===== src/rtl/matmul_sequencer.sv =====
// rtl/matmul_sequencer.sv - MMIO decode and matmul compute sequencer for the 8x8 TPU front end.
// Decodes A/B/C/start windows into write strobes and row selects; holds arr_en for 3*DIM-2 cycles.
module matmul_sequencer #(
   parameter int DIM   = 8,
   parameter int ADDRW = 16
) (
   input  logic                    clk,
   input  logic                    rst_n,
   input  logic                    req,
   input  logic                    r_w,
   input  logic [ADDRW-1:0]        addr,
   output logic                    ack,
   output logic                    addr_err,
   output logic                    wr_en_a,
   output logic                    wr_en_b,
   output logic                    wr_en_c,
   output logic [$clog2(DIM)-1:0]  a_row,
   output logic [$clog2(DIM)-1:0]  c_row,
   output logic                    c_half,
   output logic                    arr_en,
   output logic                    b_en,
   output logic                    busy,
   output logic                    done
);

   localparam int RW = $clog2(DIM);
   localparam int CW = $clog2(3*DIM);
   localparam int PW = ADDRW - 8;
   localparam logic [CW-1:0]    LAST_CNT  = CW'(3*DIM-3);
   localparam logic [7:0]       AB_LIMIT  = 8'(DIM*8);
   localparam logic [7:0]       C_LIMIT   = 8'(DIM*16);
   localparam logic [ADDRW-1:0] START_ADR = ADDRW'(16'h0400);

   typedef enum logic {S_IDLE, S_COMPUTE} state_t;

   state_t         r_state, w_state_nxt;
   logic [CW-1:0]  r_cnt, w_cnt_nxt;
   logic           r_done, w_done_nxt;
   logic           r_addr_err;

   logic [PW-1:0]  w_page;
   logic [7:0]     w_off;
   logic           w_a_hit, w_b_hit, w_c_hit, w_start_hit;
   logic           w_legal, w_err, w_start;

   // Window decode is purely a function of the address; the access type only matters for legality.
   always_comb begin
      w_page      = addr[ADDRW-1:8];
      w_off       = addr[7:0];
      w_a_hit     = (w_page == PW'(1)) && (w_off < AB_LIMIT);
      w_b_hit     = (w_page == PW'(2)) && (w_off < AB_LIMIT);
      w_c_hit     = (w_page == PW'(3)) && (w_off < C_LIMIT);
      w_start_hit = (addr == START_ADR);
      w_legal     = r_w ? (w_a_hit | w_b_hit | w_c_hit | w_start_hit) : w_c_hit;
   end

   // Held in reset the host must not see an accept, even with req asserted.
   always_comb begin
      ack     = req & rst_n & (r_state == S_IDLE);
      wr_en_a = ack & r_w & w_a_hit;
      wr_en_b = ack & r_w & w_b_hit;
      wr_en_c = ack & r_w & w_c_hit;
      w_start = ack & r_w & w_start_hit;
      w_err   = ack & ~w_legal;
      a_row   = addr[3 +: RW];
      c_row   = addr[4 +: RW];
      c_half  = addr[3];
   end

   always_comb begin
      w_state_nxt = r_state;
      w_cnt_nxt   = r_cnt;
      w_done_nxt  = 1'b0;
      arr_en      = 1'b0;
      case (r_state)
         S_IDLE: begin
            if (w_start) begin
               w_state_nxt = S_COMPUTE;
               w_cnt_nxt   = '0;
            end
         end
         S_COMPUTE: begin
            arr_en = 1'b1;
            if (r_cnt == LAST_CNT) begin
               w_state_nxt = S_IDLE;
               w_cnt_nxt   = '0;
               w_done_nxt  = 1'b1;
            end else begin
               w_cnt_nxt = r_cnt + 1'b1;
            end
         end
         default: begin
            w_state_nxt = S_IDLE;
            w_cnt_nxt   = '0;
         end
      endcase
   end

   always_ff @(posedge clk or negedge rst_n) begin
      if (!rst_n) begin
         r_state    <= S_IDLE;
         r_cnt      <= '0;
         r_done     <= 1'b0;
         r_addr_err <= 1'b0;
      end else begin
         r_state    <= w_state_nxt;
         r_cnt      <= w_cnt_nxt;
         r_done     <= w_done_nxt;
         r_addr_err <= w_err;
      end
   end

   always_comb begin
      busy     = (r_state == S_COMPUTE);
      b_en     = wr_en_b | arr_en;
      done     = r_done;
      addr_err = r_addr_err;
   end

endmodule


===== config.mk =====
export PLATFORM = asap7
export DESIGN_NAME = matmul_sequencer
export DESIGN_NICKNAME = d
export VERILOG_FILES = /design/src/rtl/matmul_sequencer.sv
export SDC_FILE = /design/constraint.sdc
export NUM_CORES = 1
export LEC_CHECK = 0
export BUFFER_PORTS_ARGS = -buffer_cell BUFx2_ASAP7_75t_R
export CAP_MARGIN = 20
export CORE_MARGIN = 1.5
export CORE_UTILIZATION = 35
export CORNER = BC
export DETAILED_ROUTE_END_ITERATION = 8
export HOLD_SLACK_MARGIN = 12.0
export PLACE_DENSITY_LB_ADDON = 0.05
export SYNTH_ARGS = -nofsm -noshare
export SYNTH_HDL_FRONTEND = slang
export SYNTH_SLANG_ARGS = --single-unit

===== constraint.sdc =====
# times in ps, capacitances in fF
create_clock -name clk -period 240 [get_ports clk]
set_clock_uncertainty 20 [all_clocks]
set_input_delay 36 -clock clk [delete_from_list [all_inputs] [get_ports clk]]
set_output_delay 36 -clock clk [all_outputs]
set_load 10 [all_outputs]

==> results_dict.tcl, run 1 <==
set metrics [dict create \
    status "completed" \
    cts_tree "built" \
    p_leak_nw 7.60 \
    tightest_slew_ps 40.8 \
    grt_pass1_wl_um 359 \
    ys_warn_count 1 \
    synth_comb_area_leader "simple AND/OR/NAND/NOR gates" \
    synth-seq-cells 8 \
    slew_violations 0 \
    area_delta_synth_final_pct 46.2 \
    cts-root-buf "BUFx2" \
    cp.arrival_ps 179 \
    cts_sinks 8 \
    rsz0062_at_grt "no" \
    wl_per_cell_um 1.41 \
    synth_cell_types 22 \
    cp_slowest_cell "OR4x2" \
    place_congestion 0.524 \
    cts_made_buffers 3 \
    drt_iter0_drc 31 \
    clock_path_buffers 2 \
    insertion_delay_ps 27 \
    setup.worst_path.class "input pin to output pin" \
    start_kind "input pin" \
    drive_above_1_share_pct 48.0 \
    postRouteAntennaNets 0 \
    post-route-drc-count 0 \
    initial_core_util_pct 37.2 \
    port_buffers 35 \
    synth_xor_area_share_pct 1.75 \
    utilization_pct 54.4 \
    syn-cell-area_um2 9.19 \
    routed_wl_um 224 \
    die_area_um2 66.0 \
    finalHoldViolCount 0 \
    top_level_ports 36 \
    power_mw 0.0956 \
    power_per_cell_area_nw_per_um2 7120 \
    n_antenna_cell 0 \
    cts_htree_levels 1 \
    whs_ps 18.9 \
    core_region_area_um2 24.7 \
    timing.fmax_ghz 4.26 \
    synth_compound_area_share_pct 13.5 \
    rows 18 \
    fillers 162 \
    cap_violations 0 \
    finalNetCount 145 \
    slowest_delay_ps 37 \
    grt_use_total_pct 4.14 \
    hold_class "input pin to async pin" \
    min_period_ps 235 \
    die_w_um 8.12 \
    firstDrtPassIters 3 \
    totalNegativeSetupSlack_ps 0 \
    postSynthCellCount 79 \
    avgSynthCellArea_um2 0.116 \
    grt_max_degree 12 \
    overflow 0 \
    maxSlewHeadroom_pct 87.3 \
    ir_drop_uv 2700 \
    critPathMaxFanout 4 \
    setup_viol 0 \
    dpl.hpwl_um 191 \
    yosysSeqAreaShare_pct 33.0 \
    clk_pin_slew_worst_paths_ps 11 \
    timing.final.crit_share_pct 97.9 \
    num_vias 843 \
    grt_pass1_vias 852 \
    critPathRequiredTime_ps 184 \
    crit_path_end_kind "output pin" \
    synthAdderAreaFrac_pct 0 \
    synth-simple-area-share_pct 37.3 \
    worstPathCellList "BUFx2 > OR5x1 > OR4x2 > OR4x1 > NAND2x1 > BUFx6f" \
    die_h_um 8.12 \
    via_per_inst 5.30 \
]
[per-layer routing]
metal  up-vias  track usage, %  wire (um)
M1         345               -          -
M2         414            7.36         77
M3          57            7.60         99
M4          27            2.95         25
M5           0            2.63         22
M6           0               0          0
M7           -               0          0
[power by group]
group,internal [mW],switching (mW)
Sequential,0.0305,0.000176
Clock,0.0167,0.0162
Combinational,0.0120,0.0199
[per-stage QoR]
step	cells	instance area, um2	worst slack, ps
finish	159	13.4	5.15
detailed placement	153	12.9	-3.88
CTS	159	13.4	2.21
global placement	153	12.9	-3.36
floorplan	86	9.49	4.29
global route	159	13.4	0.167
[cells in the final DEF, fill, tap and decap left out, drive strengths merged]
cell / instances
INV: 14
AND3: 4
OAI22: 1
OR4: 6
OR5: 3
OA211: 3
OR3: 7
AND2: 4
NAND2: 3
AO221: 1
OA21: 1
OR2: 1
DFFASRHQN: 8
AO22: 1
BUF: 46
XNOR2: 1
TIEHI: 8
NOR3: 2
NOR2: 5
AO21: 4
[worst paths after layout]
| kind | start | endpoint | slack [ps] | cells after the start |
|---|---|---|---|---|
| max | addr[11] | b_en | 5 | 6 |
| min | rst_n | busy$_DFF_PN0_ | 19 | 4 |
| max reg2reg | busy$_DFF_PN0_ | r_cnt[3]$_DFFE_PN0P_ | 59 | 5 |
| min reg2reg | r_cnt[4]$_DFFE_PN0P_ | r_cnt[4]$_DFFE_PN0P_ | 39 | 3 |
| max in group asynchronous | rst_n | r_cnt[4]$_DFFE_PN0P_ | 167 | 4 |
| min in group clk | req | addr_err$_DFF_PN0_ | 24 | 4 |
[critical path: cells and delay by family]
family                 cells  cell delay, ps
buffers and inverters      2              29
and+or+nand+nor            4             112
[timing repair]
item                                    in CTS  in global routing
endpoints found under the hold margin        8                  0
resized for setup                            4                  1
pin swaps                                    0                  1
endpoints found under the setup margin       3                  3
hold buffers                                 2                  0
setup buffers                                1                  0
[flip-flops by register name, summed over array words and instances, names as in the netlist]
name	flops
addr_err	1
done	1
r_cnt	5
busy	1
[cell families after synthesis]
logic type	after synthesis
simple gates	35
buf+inv	23
compound gates	11
flops	8
xor+xnor	1
other cells	1
[cell usage after synthesis]
| cell | instances | area, um2 |
|---|---|---|
| INVx1 | 13 | 0.569 |
| BUFx2 | 9 | 0.656 |
| DFFASRHQNx1 | 8 | 3.03 |
| OR3x1 | 7 | 0.612 |
| NOR2x1 | 5 | 0.437 |
| OR4x1 | 5 | 0.510 |
| AND2x2 | 4 | 0.350 |
| AND3x1 | 4 | 0.350 |
| AO21x1 | 4 | 0.350 |
| NAND2x1 | 3 | 0.262 |
| OA211x2 | 3 | 0.350 |
| OR5x1 | 3 | 0.350 |
| NOR3x1 | 2 | 0.321 |
| AO221x2 | 1 | 0.160 |
| AO22x1 | 1 | 0.131 |
| INVx2 | 1 | 0.0583 |
| OA21x2 | 1 | 0.102 |
| OAI22x1 | 1 | 0.146 |
| OR2x4 | 1 | 0.117 |
| OR4x2 | 1 | 0.117 |
| TIEHIx1 | 1 | 0.0437 |
| XNOR2x2 | 1 | 0.160 |
[area by class of cell]
type / count / area [um2] / share of cell area [%]
Tap cell: 36 / 1.05 / 7.82
Tie cell: 8 / 0.350 / 2.61
Sequential cell: 8 / 3.03 / 22.6
Multi-Input combinational cell: 47 / 4.83 / 35.9
Clock buffer: 3 / 0.219 / 1.63
Inverter: 14 / 0.627 / 4.67
Timing Repair Buffer: 43 / 3.32 / 24.8
Note: power is estimated with default switching activity, not from simulation.
==> run 2: changes to the inputs <==
--- a/config.mk
+++ b/config.mk
@@ -8,7 +8,7 @@
 export BUFFER_PORTS_ARGS = -buffer_cell BUFx2_ASAP7_75t_R
 export CAP_MARGIN = 20
 export CORE_MARGIN = 1.5
-export CORE_UTILIZATION = 35
+export CORE_UTILIZATION = 46
 export CORNER = BC
 export DETAILED_ROUTE_END_ITERATION = 8
 export HOLD_SLACK_MARGIN = 12.0
==> run 2 against run 1 <==
Critical path depth unchanged. Worst setup slack got worse by 1.5 ps. Design area decreased by 0.33%. Critical path type unchanged.
==> results_dict.tcl, run 2 (same netlist as run 1, synthesis figures left out) <==
set metrics [dict create \
    timing.final.crit_share_pct 98.5 \
    switching_power_mw 0.0368 \
    dpl.hpwl_um 192 \
    cp_slowest_cell "OR4x2" \
    die_h_um 7.47 \
    p_leak_nw 7.67 \
    drive_above_1_share_pct 48.4 \
    place_congestion 0.508 \
    cts_sinks 8 \
    worstPathCellList "BUFx2 > OR5x1 > OR4x2 > OR2x4 > NOR3x1 > BUFx2" \
    fillers 120 \
    wl_per_cell_um 1.46 \
    routed_wl_um 228 \
    postRouteAntennaNets 0 \
    post-route-drc-count 0 \
    largest_reg_flops 5 \
    cts-root-buf "BUFx2" \
    critPathMaxFanout 4 \
    reg2reg_setup_slack_ps 56 \
    rr_startpoint "busy$_DFF_PN0_" \
    grt_pass1_vias 860 \
    r2r-end "r_cnt[3]$_DFFE_PN0P_" \
    startpoint "addr[11]" \
    totalNegativeSetupSlack_ps 0 \
    r2r_cells 5 \
    whs_ps 18.2 \
    firstDrtPassIters 2 \
    largest-register "r_cnt" \
    drt_iter0_drc 28 \
    cts_tree "built" \
    clock_path_buffers 2 \
    finalHoldViolCount 0 \
    via_per_inst 5.66 \
    grt_pass1_wl_um 376 \
    power.share.clock_pct 34.8 \
    initial_core_util_pct 48.0 \
    p_seq_share_pct 31.9 \
    clk_pin_slew_worst_paths_ps 12 \
    maxSlewHeadroom_pct 87.1 \
    cts_htree_levels 1 \
    cap_violations 0 \
    dp_cells 149 \
    die_area_um2 55.8 \
    final_cell_count_no_fill 156 \
    power_per_cell_area_nw_per_um2 7180 \
    num_vias 883 \
    min_period_ps 236 \
    power.share.switching_pct 38.3 \
    finalNetCount 146 \
    port_buffers 35 \
    start_kind "input pin" \
    grt_max_degree 12 \
    cts_made_buffers 3 \
    setup.worst_path.class "input pin to output pin" \
    crit_top_cell "BUFx2" \
    utilization_pct 70.0 \
    combPwrFrac_pct 33.3 \
    p_int_mw 0.0593 \
    core_region_area_um2 19.1 \
    crit_path_end_kind "output pin" \
    setup_viol 0 \
    hold_class "input pin to async pin" \
    critPathRequiredTime_ps 184 \
    timing.fmax_ghz 4.23 \
    die_w_um 7.47 \
    rows 16 \
    top_level_ports 36 \
    insertion_delay_ps 28 \
    ir_drop_uv 2410 \
    slowest_delay_ps 36 \
    slew_violations 0 \
    final_common_cell "BUFx2" \
    grt_use_total_pct 5.10 \
    layout_common_cells "38 x BUFx2, 13 x INVx1, 8 x DFFASRHQNx1, 8 x TIEHIx1, 8 x BUFx3" \
    rsz0062_at_grt "no" \
    overflow 0 \
    area_delta_synth_final_pct 45.7 \
    n_antenna_cell 0 \
    tightest_slew_ps 41.2 \
    status "completed" \
    cp.arrival_ps 180 \
    power_mw 0.0961 \
]
==> run 2: cell types whose count changed in the layout (fill, tap and decap cells not counted) <==
cell	before	now
BUFx2	37	38
==> run 2: worst max-delay path by stage <==
stage	to	slack [ps]	depth (start not counted)
3_5_place_dp	b_en	-4	6
3_3_place_gp	b_en	-1	6
2_1_floorplan	b_en	4	4
5_1_grt	wr_en_a	0.5	6
6_report	wr_en_a	4	6
4_1_cts	b_en	-0.2	5
==> run 2: layout make-up <==
type                    count  area, um2  area share [%]
inverters                  14      0.627            4.68
well taps                  32      0.933            6.97
tie cells                   8      0.350            2.61
flip-flops and latches      8       3.03            22.7
clock buffers               3      0.219            1.63
repair buffers             44       3.40            25.4
multi-input cells          47       4.83            36.1
==> run 2: per-layer routing <==
| metal | GRT usage, % | vias to the layer above | wire length (um) |
|---|---|---|---|
| M7 | 0 | - | 0 |
| M6 | 0 | 0 | 0 |
| M5 | 3.53 | 0 | 25 |
| M4 | 3.98 | 24 | 34 |
| M3 | 9.37 | 74 | 98 |
| M2 | 8.49 | 438 | 69 |
| M1 | - | 347 | - |
==> run 2: critical path: cells and delay by family <==
kind	cells	cell delay, ps
buffers and inverters	2	37
AND/OR/NAND/NOR	4	106
==> run 2: per-stage QoR <==
stage | cell area [um2] | worst slack, ps
3_5_place_dp | 12.8 | -4.06
5_1_grt | 13.4 | 0.533
4_1_cts | 13.2 | -0.217
2_1_floorplan | 9.49 | 4.29
6_report | 13.4 | 3.67
3_3_place_gp | 12.8 | -1.22
==> run 2: timing repair <==
action	CTS	global route
hold endpoints to repair	8	0
setup buffers	0	2
pin swaps	0	1
resized for setup	4	0
setup endpoints to repair	2	3
hold buffers	2	0
==> run 2: power by group through the flow <==
stage | registers, mW | logic (mW) | clock network (mW)
finish | 0.0307 | 0.0320 | 0.0335
global route | 0.0307 | 0.0331 | 0.0360
CTS | 0.0307 | 0.0321 | 0.0342
detailed placement | 0.0314 | 0.0314 | 0
global placement | 0.0314 | 0.0312 | 0
floorplan | 0.0314 | 0.0195 | 0
==> run 3: changes to the inputs <==
--- a/config.mk
+++ b/config.mk
@@ -5,10 +5,10 @@
 export SDC_FILE = /design/constraint.sdc
 export NUM_CORES = 1
 export LEC_CHECK = 0
-export BUFFER_PORTS_ARGS = -buffer_cell BUFx2_ASAP7_75t_R
+export BUFFER_PORTS_ARGS = -buffer_cell BUFx3_ASAP7_75t_R
 export CAP_MARGIN = 20
 export CORE_MARGIN = 1.5
-export CORE_UTILIZATION = 46
+export CORE_UTILIZATION = 34
 export CORNER = BC
 export DETAILED_ROUTE_END_ITERATION = 8
 export HOLD_SLACK_MARGIN = 12.0
==> constraint.sdc (replaced) <==
# times in ps, capacitances in fF
create_clock -name clk -period 240 [get_ports clk]
set_clock_uncertainty 20 [all_clocks]
set_input_delay 12 -clock clk [delete_from_list [all_inputs] [get_ports clk]]
set_output_delay 12 -clock clk [all_outputs]
set_load 10 [all_outputs]
==> run 3 against run 2 <==
Design area is 5.0% higher. Largest power group is now combinational logic. Flip-flop and latch count unchanged. Wire length down 0.88%. Sequential share of layout area fell by 1.1 points. Via count shrank 0.57%. Largest cell class unchanged. Register-to-register slack better by 4 ps. Global-route usage shrank 0.87 points.
==> results_dict.tcl, run 3 (same netlist as run 1, synthesis figures left out) <==
set metrics [dict create \
    cts-root-buf "BUFx2" \
    via_per_inst 5.39 \
    tightest_slew_ps 41.7 \
    setup_viol 0 \
    critPathMaxFanout 7 \
    drive_above_1_share_pct 49.6 \
    area_delta_synth_final_pct 53.0 \
    p_int_mw 0.0645 \
    finalHoldViolCount 0 \
    insertion_delay_ps 28 \
    cts_htree_levels 1 \
    routed_wl_um 226 \
    dpl.hpwl_um 192 \
    timing.fmax_ghz 4.51 \
    clk_pin_slew_worst_paths_ps 11 \
    cts_tree "built" \
    clock_path_buffers 2 \
    postRouteAntennaNets 0 \
    fillers 151 \
    min_period_ps 222 \
    n_antenna_cell 0 \
    die_h_um 8.20 \
    cp_num_buf_inv 2 \
    worstPathCellList "INVx2 > OR4x2 > OR4x1 > NAND2x1 > BUFx3" \
    status "completed" \
    r2r-end "r_cnt[3]$_DFFE_PN0P_" \
    layout_common_cells "36 x BUFx3, 14 x BUFx2, 13 x INVx1" \
    multi_input_area_um2 4.83 \
    placed_cell_area_um2 13.0 \
    combPwrFrac_pct 37.2 \
    cts_setup_buffers 0 \
    layout_setup_ws_ps 18.5 \
    final_cell_count_no_fill 163 \
    start_kind "register" \
    final_common_cell "BUFx3" \
    rsz0062_at_grt "no" \
    min_to "addr_err$_DFF_PN0_" \
    rows 18 \
    cts_made_buffers 3 \
    finalNetCount 149 \
    reg2reg_setup_slack_ps 60 \
    hold_class "input pin to register" \
    utilization_pct 55.8 \
    initial_core_util_pct 36.5 \
    cap_violations 0 \
    overflow 0 \
    slew_violations 0 \
    critPathRequiredTime_ps 208 \
    p_seq_share_pct 30.2 \
    crit_path_end_kind "output pin" \
    firstDrtPassIters 2 \
    grt_use_total_pct 4.23 \
    largest_reg_flops 5 \
    cpLargestDelayFamily "simple AND/OR/NAND/NOR gates" \
    die_area_um2 67.2 \
    power.share.clock_pct 32.6 \
    seqCellArea_um2 3.03 \
    worstHoldStart "r_w" \
    place_ws_ps 40.2 \
    port_buffers 35 \
    hold_path_depth 5 \
    switching_power_mw 0.0372 \
    maxSlewHeadroom_pct 87.0 \
    cts.repair.resized 0 \
    num_vias 878 \
    drt_iter0_drc 7 \
    grt_pass1_vias 877 \
    wl_per_cell_um 1.39 \
    cts_sinks 8 \
    power.share.switching_pct 36.6 \
    final_area_um2 14.1 \
    p_leak_nw 8.07 \
    top_level_ports 36 \
    timing.final.crit_share_pct 92.3 \
    dp_cells 149 \
    slowest_delay_ps 45 \
    setup.worst_path.class "register to output pin" \
    r2r_cells 4 \
    cp.arrival_ps 190 \
    power_per_cell_area_nw_per_um2 7230 \
    grt_pass1_wl_um 363 \
    largest-register "r_cnt" \
    place_congestion 0.497 \
    ir_drop_uv 2980 \
    post-route-drc-count 0 \
    die_w_um 8.20 \
    grt_max_degree 12 \
    totalNegativeSetupSlack_ps 0 \
    core_region_area_um2 25.2 \
    cp_slowest_cell "DFFASRHQNx1" \
    rr_startpoint "busy$_DFF_PN0_" \
]
run 3: cell count changes in the layout (fill, tap and decap cells not counted), sizes merged:
cell  before  now
BUF       47   50
run 3: how the worst max path moves through the flow:
stage / end / startpoint / slack, ps / depth (start not counted)
after floorplan: b_en / busy$_DFF_PN0_ / 31 / 4
after global placement: b_en / addr[11] / 41 / 6
after detailed placement: b_en / addr[11] / 40 / 6
after CTS: b_en / busy$_DFF_PN0_ / 18 / 5
after global routing: b_en / busy$_DFF_PN0_ / 12 / 5
final: b_en / busy$_DFF_PN0_ / 18 / 5
run 3: per-layer routing:
metal	track usage, %	routed length, um	up-vias
M7	0	0	-
M6	0	0	0
M5	2.77	27	0
M4	3.33	29	26
M3	7.18	91	62
M2	7.87	77	437
M1	-	-	353
run 3: worst reg2reg max path, stage delays in order, from the launching register on:
cell and delay (ps):
DFFASRHQNx1 45, INVx2 14, OR4x2 38, OR3x1 31, AO221x2 28
run 3: stage by stage:
step / power [mW] / hold slack [ps]
after detailed placement: 0.0659 / -3.56
after global routing: 0.106 / 12.8
after CTS: 0.102 / 12.7
final: 0.102 / 13.8
after floorplan: 0.0508 / -24.9
after global placement: 0.0658 / -3.39
run 3: area by class of cell:
class	count	area share, %
Timing Repair Buffer	47	28.1
Clock buffer	3	1.56
Sequential cell	8	21.6
Tap cell	36	7.47
Multi-Input combinational cell	47	34.3
Inverter	14	4.46
Tie cell	8	2.49
run 3: what timing repair did:
| item | CTS | global route |
|---|---|---|
| hold endpoints to repair | 11 | 0 |
| hold buffers | 11 | 0 |
| setup endpoints to repair | 0 | 0 |
run 3: power groups by stage:
stage / Sequential, mW / Clock [mW] / Combinational (mW)
final: 0.0307 / 0.0331 / 0.0378
after global routing: 0.0307 / 0.0358 / 0.0391
after CTS: 0.0307 / 0.0336 / 0.0380
after detailed placement: 0.0314 / 0 / 0.0345
after global placement: 0.0314 / 0 / 0.0344
after floorplan: 0.0314 / 0 / 0.0195
